File: config.mk
export PLATFORM = ihp-sg13g2
export DESIGN_NAME = aoi_sweep_ctrl_flat
export DESIGN_NICKNAME = d
export VERILOG_FILES = /design/src/rtl/aoi_sweep_ctrl_if.sv /design/src/rtl/aoi_sweep_ctrl.sv /design/src/flat_wrapper.sv
export SDC_FILE = /design/constraint.sdc
export NUM_CORES = 1
export LEC_CHECK = 0
export BUFFER_PORTS_ARGS = -buffer_cell sg13g2_buf_2
export CORE_MARGIN = 18
export CORE_UTILIZATION = 44
export DETAILED_ROUTE_END_ITERATION = 8
export PLACE_DENSITY = 0.65
export SLEW_MARGIN = 40
export SYNTH_ARGS = -nofsm -noshare
export SYNTH_HDL_FRONTEND = slang
export SYNTH_SLANG_ARGS = --single-unit
File: constraint.sdc
create_clock -name clk -period 1.3 [get_ports clk]
set_input_delay 0.26 -clock clk [delete_from_list [all_inputs] [get_ports clk]]
set_output_delay 0.26 -clock clk [all_outputs]
set_load 0.01 [all_outputs]
File: src/rtl/aoi_sweep_ctrl_if.sv
// Handshake bundle between the sweep controller and the four_aoi under test.
// The master side drives start/abort and returns outG; the slave side is the controller.
interface aoi_sweep_ctrl_if;
  logic       start;
  logic       abort;
  logic       outA, outB, outC, outD;
  logic       inG;
  logic       busy;
  logic       done;
  logic       pass;
  logic [4:0] err_cnt;
  logic [3:0] first_fail;
  logic       fail_valid;

  modport master (
    output start, abort, inG,
    input  outA, outB, outC, outD, busy, done, pass, err_cnt, first_fail, fail_valid
  );

  modport slave (
    input  start, abort, inG,
    output outA, outB, outC, outD, busy, done, pass, err_cnt, first_fail, fail_valid
  );
endinterface

File: src/rtl/aoi_sweep_ctrl.sv
// Exhaustive 16-vector sweep of a four_aoi cell: apply, settle SETTLE cycles,
// compare outG against ~((A&B)|(C&D)), tally mismatches and latch the first one.
module aoi_sweep_ctrl #(
  parameter int SETTLE = 2
) (
  input  logic             clk,
  input  logic             rst_n,
  aoi_sweep_ctrl_if.slave  bus
);

  typedef enum logic [2:0] {
    ST_IDLE  = 3'd0,
    ST_APPLY = 3'd1,
    ST_WAIT  = 3'd2,
    ST_CHECK = 3'd3,
    ST_DONE  = 3'd4
  } state_t;

  state_t     state_q, state_d;
  logic [3:0] vec_q, vec_d;
  logic [3:0] cnt_q, cnt_d;
  logic [3:0] out_q, out_d;
  logic [4:0] err_cnt_q, err_cnt_d;
  logic [3:0] first_fail_q, first_fail_d;
  logic       fail_valid_q, fail_valid_d;
  logic       expected;
  logic       mismatch;

  assign expected = ~((vec_q[3] & vec_q[2]) | (vec_q[1] & vec_q[0]));
  assign mismatch = (bus.inG != expected);

  always_comb begin
    state_d      = state_q;
    vec_d        = vec_q;
    cnt_d        = cnt_q;
    out_d        = out_q;
    err_cnt_d    = err_cnt_q;
    first_fail_d = first_fail_q;
    fail_valid_d = fail_valid_q;

    if (bus.abort) begin
      // abort wins over start and wipes every partial result
      state_d      = ST_IDLE;
      vec_d        = '0;
      cnt_d        = '0;
      out_d        = '0;
      err_cnt_d    = '0;
      first_fail_d = '0;
      fail_valid_d = 1'b0;
    end else begin
      unique case (state_q)
        ST_IDLE, ST_DONE: begin
          if (bus.start) begin
            state_d      = ST_APPLY;
            vec_d        = '0;
            out_d        = '0;
            err_cnt_d    = '0;
            first_fail_d = '0;
            fail_valid_d = 1'b0;
          end
        end
        ST_APPLY: begin
          state_d = ST_WAIT;
          cnt_d   = 4'(SETTLE - 1);
        end
        ST_WAIT: begin
          if (cnt_q == 4'd0) state_d = ST_CHECK;
          else               cnt_d   = cnt_q - 4'd1;
        end
        ST_CHECK: begin
          if (mismatch) begin
            err_cnt_d = err_cnt_q + 5'd1;
            if (!fail_valid_q) begin
              first_fail_d = vec_q;
              fail_valid_d = 1'b1;
            end
          end
          if (vec_q == 4'hF) begin
            state_d = ST_DONE;
          end else begin
            state_d = ST_APPLY;
            vec_d   = vec_q + 4'd1;
            out_d   = vec_q + 4'd1;
          end
        end
        default: state_d = ST_IDLE;
      endcase
    end
  end

  always_ff @(posedge clk or negedge rst_n) begin
    if (!rst_n) begin
      state_q      <= ST_IDLE;
      vec_q        <= '0;
      cnt_q        <= '0;
      out_q        <= '0;
      err_cnt_q    <= '0;
      first_fail_q <= '0;
      fail_valid_q <= 1'b0;
    end else begin
      state_q      <= state_d;
      vec_q        <= vec_d;
      cnt_q        <= cnt_d;
      out_q        <= out_d;
      err_cnt_q    <= err_cnt_d;
      first_fail_q <= first_fail_d;
      fail_valid_q <= fail_valid_d;
    end
  end

  assign {bus.outA, bus.outB, bus.outC, bus.outD} = out_q;
  assign bus.busy       = (state_q == ST_APPLY) || (state_q == ST_WAIT) || (state_q == ST_CHECK);
  assign bus.done       = (state_q == ST_DONE);
  assign bus.pass       = (state_q == ST_DONE) && (err_cnt_q == 5'd0);
  assign bus.err_cnt    = err_cnt_q;
  assign bus.first_fail = first_fail_q;
  assign bus.fail_valid = fail_valid_q;

endmodule

File: src/flat_wrapper.sv
// flat-port wrapper written by rule: the top's interface ports become plain ports
module aoi_sweep_ctrl_flat 
#(
  parameter int SETTLE = 2
)
  (clk, rst_n, bus_start, bus_abort, bus_inG, bus_outA, bus_outB, bus_outC, bus_outD, bus_busy, bus_done, bus_pass, bus_err_cnt, bus_first_fail, bus_fail_valid);
  aoi_sweep_ctrl_if bus_i ();
  input  logic clk;
  input  logic rst_n;
  input wire logic [$bits(bus_i.start)-1:0] bus_start;
  input wire logic [$bits(bus_i.abort)-1:0] bus_abort;
  input wire logic [$bits(bus_i.inG)-1:0] bus_inG;
  output wire logic [$bits(bus_i.outA)-1:0] bus_outA;
  output wire logic [$bits(bus_i.outB)-1:0] bus_outB;
  output wire logic [$bits(bus_i.outC)-1:0] bus_outC;
  output wire logic [$bits(bus_i.outD)-1:0] bus_outD;
  output wire logic [$bits(bus_i.busy)-1:0] bus_busy;
  output wire logic [$bits(bus_i.done)-1:0] bus_done;
  output wire logic [$bits(bus_i.pass)-1:0] bus_pass;
  output wire logic [$bits(bus_i.err_cnt)-1:0] bus_err_cnt;
  output wire logic [$bits(bus_i.first_fail)-1:0] bus_first_fail;
  output wire logic [$bits(bus_i.fail_valid)-1:0] bus_fail_valid;
  assign bus_i.start = bus_start;
  assign bus_i.abort = bus_abort;
  assign bus_i.inG = bus_inG;
  assign bus_outA = bus_i.outA;
  assign bus_outB = bus_i.outB;
  assign bus_outC = bus_i.outC;
  assign bus_outD = bus_i.outD;
  assign bus_busy = bus_i.busy;
  assign bus_done = bus_i.done;
  assign bus_pass = bus_i.pass;
  assign bus_err_cnt = bus_i.err_cnt;
  assign bus_first_fail = bus_i.first_fail;
  assign bus_fail_valid = bus_i.fail_valid;
  aoi_sweep_ctrl #(.SETTLE(SETTLE)) u_core (.clk(clk), .rst_n(rst_n), .bus(bus_i));
endmodule
## Word-level counts from Yosys, hierarchy flattened

Index checks and enable logic that the tools add are counted.

| storage, ports and cells | value |
|---|---|
| input port bits | 5 |
| output and inout port bits | 17 |
| flip-flop bits (word level) | 21 |

| operators by class | value |
|---|---|
| bitwise operators | 4 |
| add/sub/neg operators | 3 |
| mux-type cells | 24 |
| equal/unequal tests | 12 |
| reductions and logical operators | 14 |

Operator list:

| operator | count |
|---|---|
| $mux W4 | 8 |
| $pmux W4 S2 | 3 |
| $mux W5 | 3 |
| $mux W3 | 4 |
| $ne A3 B3 Y1 const B | 4 |
| $pmux W3 S4 | 1 |
| $pmux W5 S2 | 1 |
| $eq A3 B2 Y1 const B | 2 |
| $ne A3 B2 Y1 const B | 2 |
| $reduce_and A3 Y1 | 2 |
| $reduce_bool A3 Y1 | 2 |
| $add A5 B1 Y5 const B | 1 |
| $logic_not A5 Y1 | 1 |
| $add A4 B1 Y4 const B | 1 |
| $eq A4 B4 Y1 const B | 1 |
| $logic_not A4 Y1 | 1 |
| $reduce_and A2 Y1 | 2 |
| $reduce_and A4 Y1 | 1 |
| $sub A4 B1 Y4 const B | 1 |
| $eq A3 B1 Y1 const B | 1 |
| $eq A3 B3 Y1 const B | 1 |
| $logic_not A3 Y1 | 1 |
| $mux W1 | 3 |
| $and A1 B1 Y1 | 2 |
| other kinds (7) | 8 |

## Logic depth before layout (Yosys ltp)

Gate-level depths: netlist of run 1.

| logic depth | value |
|---|---|
| word-level depth | 7 |
| gate-level depth with buffers | 7 |

## Least setup slack after synthesis of run 1

Ideal clock, no wire load.

| timing path | value |
|---|---|
| path type | reg2reg |
| start point | register u_core.vec_q[0] |
| end point | register u_core.err_cnt_q[3], in the netlist u_core.bus.err_cnt[3] |
| data arrival time | 978 ps |
| setup time | 127 ps |
| cell stages (with the launch flop) | 6 |
| clock period less this slack | 1,105 ps |
| setup slack | 195 ps |
| path buffers | 1 |
| data required time | 1,173 ps |
| cell sequence | dfrbpq_1 buf_8 a22oi_1 xor2_1 nand4_1 a22oi_1 |

| between the ends | value |
|---|---|
| cells in the longest elaborated chain, start to end | 6 |

Ends and longest elaborated chain:

| element | RTL line | text |
|---|---|---|
| from (decl) | aoi_sweep_ctrl.sv:20 | `logic [3:0] vec_q, vec_d;` |
| from (signal assigned) | aoi_sweep_ctrl.sv:102 | `vec_q <= vec_d;` |
| $and A1 B1 Y1 | aoi_sweep_ctrl.sv:29 | `assign expected = ~((vec_q[3] & vec_q[2]) \| (vec_q[1] & vec_q[0]));` |
| $or A1 B1 Y1 | aoi_sweep_ctrl.sv:29 |  |
| $not A1 Y1 | aoi_sweep_ctrl.sv:29 |  |
| $ne A1 B1 Y1 | aoi_sweep_ctrl.sv:30 | `assign mismatch = (bus.inG != expected);` |
| $ne A3 B2 Y1 (no line) | - |  |
| $reduce_and A3 Y1 (no line) | - |  |
| to (signal assigned) | aoi_sweep_ctrl.sv:105 | `err_cnt_q <= err_cnt_d;` |
| to (decl) | aoi_sweep_ctrl.sv:23 | `logic [4:0] err_cnt_q, err_cnt_d;` |

No other way between the ends.
A chain may end at the register's enable or synchronous reset.

## Final worst setup path of run 1

| timing path | value |
|---|---|
| start point | register u_core.vec_q[2] |
| end point | register u_core.first_fail_q[0], in the netlist u_core.bus.first_fail[0] |

| between the ends | value |
|---|---|
| cells in the longest elaborated chain, start to end | 6 |

Ends and longest elaborated chain:

| element | RTL line | text |
|---|---|---|
| $and A1 B1 Y1 | aoi_sweep_ctrl.sv:29 |  |
| $or A1 B1 Y1 | aoi_sweep_ctrl.sv:29 |  |
| $not A1 Y1 | aoi_sweep_ctrl.sv:29 |  |
| $ne A1 B1 Y1 | aoi_sweep_ctrl.sv:30 |  |
| $ne A3 B2 Y1 (no line) | - |  |
| $reduce_and A4 Y1 (no line) | - |  |
| to (signal assigned) | aoi_sweep_ctrl.sv:106 | `first_fail_q <= first_fail_d;` |
| to (decl) | aoi_sweep_ctrl.sv:24 | `logic [3:0] first_fail_q, first_fail_d;` |

No other way between the ends.

==> results.cfg, run 1 <==
[status]
status = finished, final reports clean

[layout]
multi_input_logic_area_sq_um = 1010
final_util = 0.525
drive_above_1_share = 0.156
nNetsFinal = 190
area.sequential_sq_um = 1030
flow.area_growth_from_synthesis_pct = 13.7
nFillCells = 296
num_antenna_cells = 0

[worst_setup_path]
timing.critical_path.required_ns = 1.36
timing.critical_path.to_type = flop
arrival_ns = 1.24
worstPathMaxFanout = 6
critPathLaunchType = flop
worst-setup-path-type = flop to flop
setup.worst_path.start = u_core.vec_q[2]
rr_startpoint = u_core.vec_q[2]

[timing]
achievable-frequency_mhz = 848
finClkSkew_ns = 0.00520
maxSlewHeadroom = 0.853
tightestPinTransition_ns = 0.369
max_fanout_violation_count = 0
hold_viol = 0
timing_max_transition_violations_final = 0
finalSetupViolations = 0
hold_slack_ns = 0.249
grt_setup_unrepaired = false
post-route-min-period_ns = 1.18
timing.final.ws_setup_ns = 0.121
finalSetupTns_ns = 0
period_share = 0.907

[placement]
worst_slack_placed_ns = 0.148
gp_routability_congestion = 0.471
hpwlAfterDp_um = 3130
portBuffers = 21

[global_route]
grt_antenna_before_repair = 0
grt_pass1_wl_um = 6760
number_of_global_route_vias_before_repair = 1159
grt_start_max_net_pins = 9
globalRouteOverflowTotal = 0
globalRouteTotalUtil = 0.0541

[logic_synthesis]
ys_seq_area_frac = 0.464
synth_xor_xnor_area_share = 0.0196
synth.area.top_cells = dfrbpq_1 (46%), a21oi_1 (5.7%), o21ai_1 (4.9%)
mappedNetlistArea_sq_um = 2220
largest_family_of_logic_cells_by_synthesized_area = simple AND/OR/NAND/NOR gates
synth_commonest_cells = dfrbpq_1 (21), inv_1 (18), a21oi_1 (14), nor2_1 (13), o21ai_1 (12)
multiplexer_share_of_the_synthesized_area = 0.0180
yosys_warns = 1
postSynthAreaPerCell_sq_um = 14.7
synth_simple_gate_area_frac = 0.254
ys_ff_latch = 21
yosys.cell_count.top_type = dfrbpq_1
netlist-cell-type-count = 25
synth_ff_type = dfrbpq_1
netlist.area_leader.share = 0.464
synthesis.nets = 156
synth_compound_area_frac = 0.164
synthesis.instances = 151
synth_largest_area_cell = dfrbpq_1

[die]
core-area_sq_um = 4800
die_y_um = 107
taps = 0
fp.dieArea_sq_um = 11400
initial_util = 0.462
ios = 22
die_w_um = 107
floorplan.rows = 18

[drt]
detailedRoute.firstPassIterationCount = 4
via_per_inst = 6.32
avgRoutedWirePerCell_um = 22.1
detail_route.iter0.violations = 65
detailroute.via_count = 1175
routed_wirelength_um = 4110
drtAntennaViolNets = 0
post-route-drc-count = 0

[worst_hold_path]
timing.hold.worst.start = bus_abort
worst_hold_path_type = input port to flop

[clock_tree]
root_buffer = buf_4
cts_htree_levels = 2
tritoncts_clock_tree = done
number_of_hold_repair_buffers_added_at_the_cts_stage = 0
clock_sink_count = 21
postCtsResizedCells = 0
clock_latency_ns = 0.19
clkSlewWorstSetupHoldPaths_ns = 0.05
postCtsSetupRepairBufs = 0
clock_tree.buffer_depth = 2
cts_inserted_buffers = 5

[power]
power.leakage_nw = 149
powerDensity_nw_per_um2 = 598
worst_ir_drop_vdd_v = 0.00892
fin_total_pwr_w = 0.00151

[run]
cap_violations = 0
area by class of cell:
| cell class | count | area share |
|---|---|---|
| multi-input combinational | 104 | 0.402 |
| inverter | 18 | 0.0389 |
| clock inverter | 3 | 0.00648 |
| clock buffer | 5 | 0.0288 |
| sequential | 21 | 0.408 |
| timing repair buffer | 35 | 0.116 |
path summary, 6_finish.rpt:
check | slack, ns | depth (start not counted) | end
setup / recovery | 0.12 | 5 | u_core.bus.first_fail[0]
hold / removal | 0.25 | 2 | u_core.cnt_q[0]
setup reg to reg | 0.12 | 5 | u_core.bus.first_fail[0]
hold reg to reg | 0.30 | 2 | u_core.bus.first_fail[1]
max in group asynchronous | 0.69 | 2 | u_core.cnt_q[1]
min in group asynchronous | 0.31 | 1 | u_core.bus.first_fail[1]
where the power goes:
part	switching, W	internal [W]
sequential	0.0000416	0.000929
clock	0.000158	0.000149
combinational	0.000134	0.0000948
total	0.000334	0.00117
registers in the layout, indices dropped and copies added, names as in the netlist:
| signal | flops |
|---|---|
| u_core.bus.first_fail | 4 |
| u_core.cnt_q | 4 |
| u_core.state_q | 3 |
| u_core.bus.err_cnt | 5 |
| u_core.bus.fail_valid | 1 |
| u_core.vec_q | 4 |
per-stage QoR:
stage	area, sq um	cells
2_1_floorplan	2220	151
3_5_place_dp	2430	178
6_report	2520	186
4_1_cts	2520	186
5_1_grt	2520	186
3_3_place_gp	2430	178
worst max-delay path, cell delays in order (launching register included):
cell	delay (ns)
dfrbpq_1	0.23
a22oi_1	0.24
xor2_1	0.24
buf_1	0.17
nand3_1	0.11
o21ai_1	0.06
routing by layer:
layer	GRT usage	up-vias	wire, um
Metal2	0.147	535	2330
Metal5	0	-	0
Metal3	0.0778	28	1660
Metal4	0	0	110
Metal1	-	612	-
logic make-up after synthesis:
kind of cell | count (synthesis)
compound gates | 37
mux | 2
xor+xnor | 3
flops | 21
buf+inv | 26
simple gates | 62
placed cells by master, fill, tap and decap left out, types with 2 or more instances in the layout:
cell	n
nand2b_1	3
a21oi_1	14
or3_1	2
or2_1	3
nor3_1	5
buf_4	5
xor2_1	2
nand3_1	10
inv_1	21
nor4_1	6
o21ai_1	12
mux2_2	2
a22oi_1	8
a21o_1	2
buf_2	21
dfrbpq_1	21
nand2_1	6
and2_1	3
buf_1	14
nand3b_1	2
nor2_1	13
nand4_1	6
nor2b_1	2
No activity file was read; power rests on OpenSTA's default activity.
==> run 2, diff against run 1 <==
--- a/config.mk
+++ b/config.mk
@@ -6,7 +6,6 @@
 export NUM_CORES = 1
 export LEC_CHECK = 0
 export BUFFER_PORTS_ARGS = -buffer_cell sg13g2_buf_2
-export CORE_MARGIN = 18
 export CORE_UTILIZATION = 44
 export DETAILED_ROUTE_END_ITERATION = 8
 export PLACE_DENSITY = 0.65
==> results.cfg, run 2 (same netlist as run 1, synthesis figures left out) <==
[drt]
avgRoutedWirePerCell_um = 23.3
detailroute.via_count = 1197
routed_wirelength_um = 4340
drtAntennaViolNets = 0
detailedRoute.firstPassIterationCount = 4
detail_route.iter0.violations = 70
via_per_inst = 6.44
post-route-drc-count = 0

[die]
die_y_um = 106
die_w_um = 106
initial_util = 0.462
taps = 0
fp.dieArea_sq_um = 11200
core-area_sq_um = 4800
floorplan.rows = 18
ios = 22

[worst_setup_path]
arrival_ns = 0.92
r2r-end = u_core.vec_q[2]
worstPathMaxFanout = 8
setup.worst_path.start = u_core.state_q[0]
timing.critical_path.to_type = primary output
timing.critical_path.required_ns = 1.04
crit_buf_inv = 1
worst-setup-path-type = flop to primary output
critical_path.max_stage_delay_ns = 0.26
cp_num_cells = 4
critPathLaunchType = flop
cells_along_the_critical_path = nor2_2 > nand2_1 > nor3_1 > buf_2
rr_startpoint = u_core.state_q[0]
worst_path_dominant_cell_family = simple AND/OR/NAND/NOR gates
r2r.worst_path.cells = 5
worst_path_max_delay_cell = dfrbpq_1
regToRegSetupSlack_ns = 0.13

[timing]
max_fanout_violation_count = 0
finalSetupTns_ns = 0
timing_max_transition_violations_final = 0
period_share = 0.906
hold_viol = 0
finClkSkew_ns = 0.00347
post-route-min-period_ns = 1.18
grt_setup_unrepaired = false
achievable-frequency_mhz = 849
maxSlewHeadroom = 0.897
finalSetupViolations = 0
tightestPinTransition_ns = 0.259

[clock_tree]
clock_latency_ns = 0.19
tritoncts_clock_tree = done
clkSlewWorstSetupHoldPaths_ns = 0.04
clock_sink_count = 21
clock_tree.buffer_depth = 2
postCtsSetupRepairBufs = 0
root_buffer = buf_4
number_of_hold_repair_buffers_added_at_the_cts_stage = 0
cts_inserted_buffers = 5
cts_htree_levels = 2
postCtsResizedCells = 0

[status]
status = finished, final reports clean

[global_route]
globalRouteOverflowTotal = 0
grt_start_max_net_pins = 9
grt_pass1_wl_um = 7030
grt_antenna_before_repair = 0
number_of_global_route_vias_before_repair = 1136
globalRouteTotalUtil = 0.0573

[placement]
hpwlAfterDp_um = 3370
portBuffers = 21
gp_routability_congestion = 0.471
placed_cells = 178
detailed_place.area_sq_um = 2430

[power]
power.leakage_nw = 148
powerDensity_nw_per_um2 = 597
worst_ir_drop_vdd_v = 0.00406

[layout]
num_antenna_cells = 0
largest_register_ff_count = 5
stdcell_count = 186
final_cell_mix = inv_1 (21), buf_2 (21), dfrbpq_1 (21), a21oi_1 (14), buf_1 (14)
flow.area_growth_from_synthesis_pct = 13.7
design_area_sq_um = 2520
nFillCells = 300
drive_above_1_share = 0.156
nNetsFinal = 190

[worst_hold_path]
timing.hold.worst.start = bus_start
whs_endpoint = u_core.state_q[2]
whs_path_depth = 3
worst_hold_path_type = input port to flop

[run]
cap_violations = 0
==> run 2: how the worst max path moves through the flow <==
stage	to	slack, ns
floorplan	u_core.bus.err_cnt[3]	0.20
global placement	u_core.vec_q[2]	0.19
detailed placement	u_core.vec_q[2]	0.16
CTS	bus_pass	0.07
global route	u_core.vec_q[1]	0.04
finish	bus_pass	0.12
==> run 2: report_power, final <==
| part | internal [W] | switching [W] |
|---|---|---|
| clock network | 0.000149 | 0.000152 |
| logic | 0.0000964 | 0.000134 |
| registers | 0.000929 | 0.0000440 |
| total | 0.00117 | 0.000330 |
==> run 2: layer usage <==
metal	global-route usage	wire length, um	vias to the layer above	part of all wire
Metal1	-	-	614	-
Metal2	0.159	2460	550	0.57
Metal3	0.0804	1770	33	0.41
Metal4	0	105	0	0.024
Metal5	0	0	-	0
==> run 2: layout make-up <==
type	instances	area, sq um	share of cell area
clock buffers	5	72.6	0.0288
clock inverters	3	16.3	0.00648
inverters	18	98.0	0.0389
multi-input cells	104	1010	0.402
flip-flops and latches	21	1030	0.408
repair buffers	35	292	0.116
==> run 2: tightest hold or removal path, stage by stage <==
cell	delay (ns)
buf_2	0.07
or3_1	0.09
o21ai_1	0.04
==> run 2: per-stage QoR <==
| stage | hold WS, ns | setup slack (ns) | power [W] | util |
|---|---|---|---|---|
| floorplan | 0.271 | 0.195 | 0.00113 | - |
| global placement | 0.293 | 0.191 | 0.00120 | 0.506 |
| detailed placement | 0.296 | 0.164 | 0.00121 | 0.506 |
| CTS | 0.295 | 0.0698 | 0.00151 | 0.524 |
| global route | 0.315 | 0.0394 | 0.00157 | 0.525 |
| finish | 0.303 | 0.122 | 0.00150 | 0.525 |
==> run 3, diff against run 2 <==
--- a/config.mk
+++ b/config.mk
@@ -7,6 +7,7 @@
 export LEC_CHECK = 0
 export BUFFER_PORTS_ARGS = -buffer_cell sg13g2_buf_2
 export CORE_UTILIZATION = 44
+export CTS_BUF_LIST = sg13g2_buf_8 sg13g2_buf_16
 export DETAILED_ROUTE_END_ITERATION = 8
 export PLACE_DENSITY = 0.65
 export SLEW_MARGIN = 40
==> results.cfg, run 3 (same netlist as run 1, synthesis figures left out) <==
[status]
status = finished, final reports clean

[global_route]
number_of_global_route_vias_before_repair = 1137
grt_antenna_before_repair = 0
globalRouteTotalUtil = 0.0576
globalRouteOverflowTotal = 0
grt_pass1_wl_um = 7070
grt_start_max_net_pins = 9

[worst_hold_path]
worst_hold_path_type = flop to flop
whs_path_depth = 2
timing.hold.worst.start = u_core.bus.first_fail[0]
whs_endpoint = u_core.bus.first_fail[0]

[layout]
area.sequential_sq_um = 1030
stdcell_count = 186
final_cell_mix = inv_1 (21), buf_2 (21), dfrbpq_1 (21), a21oi_1 (14), buf_1 (14)
drive_above_1_share = 0.151
num_antenna_cells = 0
flow.area_growth_from_synthesis_pct = 15.5
multi_input_logic_area_sq_um = 1010
largest_register_ff_count = 5
nFillCells = 293
nNetsFinal = 190

[timing]
grt_setup_unrepaired = false
period_share = 0.888
max_fanout_violation_count = 0
timing_max_transition_violations_final = 0
tightestPinTransition_ns = 0.273
post-route-min-period_ns = 1.15
achievable-frequency_mhz = 866
finClkSkew_ns = 0.00188
maxSlewHeadroom = 0.891
hold_viol = 0
finalSetupViolations = 0
finalSetupTns_ns = 0

[die]
taps = 0
core-area_sq_um = 4800
fp.dieArea_sq_um = 11200
die_y_um = 106
die_w_um = 106
floorplan.rows = 18
ios = 22
initial_util = 0.462

[worst_setup_path]
worst-setup-path-type = flop to primary output
timing.critical_path.required_ns = 1.04
timing.critical_path.to_type = primary output
regToRegSetupSlack_ns = 0.15
r2r-end = u_core.bus.first_fail[1]
rr_startpoint = u_core.vec_q[1]
r2r.worst_path.cells = 5
arrival_ns = 0.89
critPathLaunchType = flop
worstPathMaxFanout = 8

[drt]
detailroute.via_count = 1224
dr_wl_metal4_um = 76
avgRoutedWirePerCell_um = 23.4
post-route-drc-count = 0
via_per_inst = 6.58
detailedRoute.firstPassIterationCount = 4
routed_wirelength_um = 4350
drtAntennaViolNets = 0
route.metal3.wl_um = 1780
wirelength_metal2_um = 2490
detail_route.iter0.violations = 93

[clock_tree]
number_of_hold_repair_buffers_added_at_the_cts_stage = 0
clock_sink_count = 21
tritoncts_clock_tree = done
clock_latency_ns = 0.14
root_buffer = buf_8
clock_tree.buffer_depth = 2
clkSlewWorstSetupHoldPaths_ns = 0.03
cts_htree_levels = 2
cts_inserted_buffers = 5
postCtsSetupRepairBufs = 0
postCtsResizedCells = 0

[power]
power.leakage_nw = 148
worst_ir_drop_vdd_v = 0.00440
powerDensity_nw_per_um2 = 650

[placement]
placed_cells = 178
portBuffers = 21
gp_routability_congestion = 0.471
hpwlAfterDp_um = 3370

[run]
cap_violations = 0
-- run 3: worst max path at each step --
stage                      startpoint                     to  cells past startpoint  slack [ns]
detailed placement  u_core.state_q[0]        u_core.vec_q[2]                      5        0.16
CTS                 u_core.state_q[0]               bus_pass                      4        0.13
floorplan             u_core.vec_q[0]  u_core.bus.err_cnt[3]                      5        0.20
global placement            bus_abort        u_core.vec_q[2]                      6        0.19
finish              u_core.state_q[0]               bus_pass                      4        0.15
global route        u_core.state_q[0]               bus_pass                      4        0.04
-- run 3: critical path, stage by stage, from the launching register on --
cell	delay (ns)
dfrbpq_1	0.24
nor2_1	0.15
nand2_1	0.13
nor3_1	0.12
buf_2	0.11
-- run 3: layer usage --
layer / global-route usage / share of wire
Metal2: 0.160 / 0.57
Metal3: 0.0808 / 0.41
Metal4: 0 / 0.017
Metal5: 0 / 0
-- run 3: stage by stage --
stage / hold slack, ns / power (W) / worst slack [ns] / utilization / area, sq um
2_1_floorplan: 0.271 / 0.00113 / 0.195 / - / 2220
3_3_place_gp: 0.293 / 0.00120 / 0.191 / 0.506 / 2430
3_5_place_dp: 0.296 / 0.00121 / 0.164 / 0.506 / 2430
4_1_cts: 0.304 / 0.00168 / 0.126 / 0.534 / 2560
5_1_grt: 0.317 / 0.00174 / 0.0376 / 0.534 / 2560
6_report: 0.300 / 0.00167 / 0.145 / 0.534 / 2560
-- run 3: report_power, final --
group,switching (W),internal [W]
clock network,0.000171,0.000290
logic,0.000134,0.0000951
registers,0.0000425,0.000933
-- run 3: area by class of cell --
| type | count | area share |
|---|---|---|
| flip-flops and latches | 21 | 0.402 |
| inverters | 18 | 0.0382 |
| clock inverters | 3 | 0.00637 |
| multi-input cells | 104 | 0.394 |
| clock buffers | 5 | 0.0460 |
| repair buffers | 35 | 0.114 |
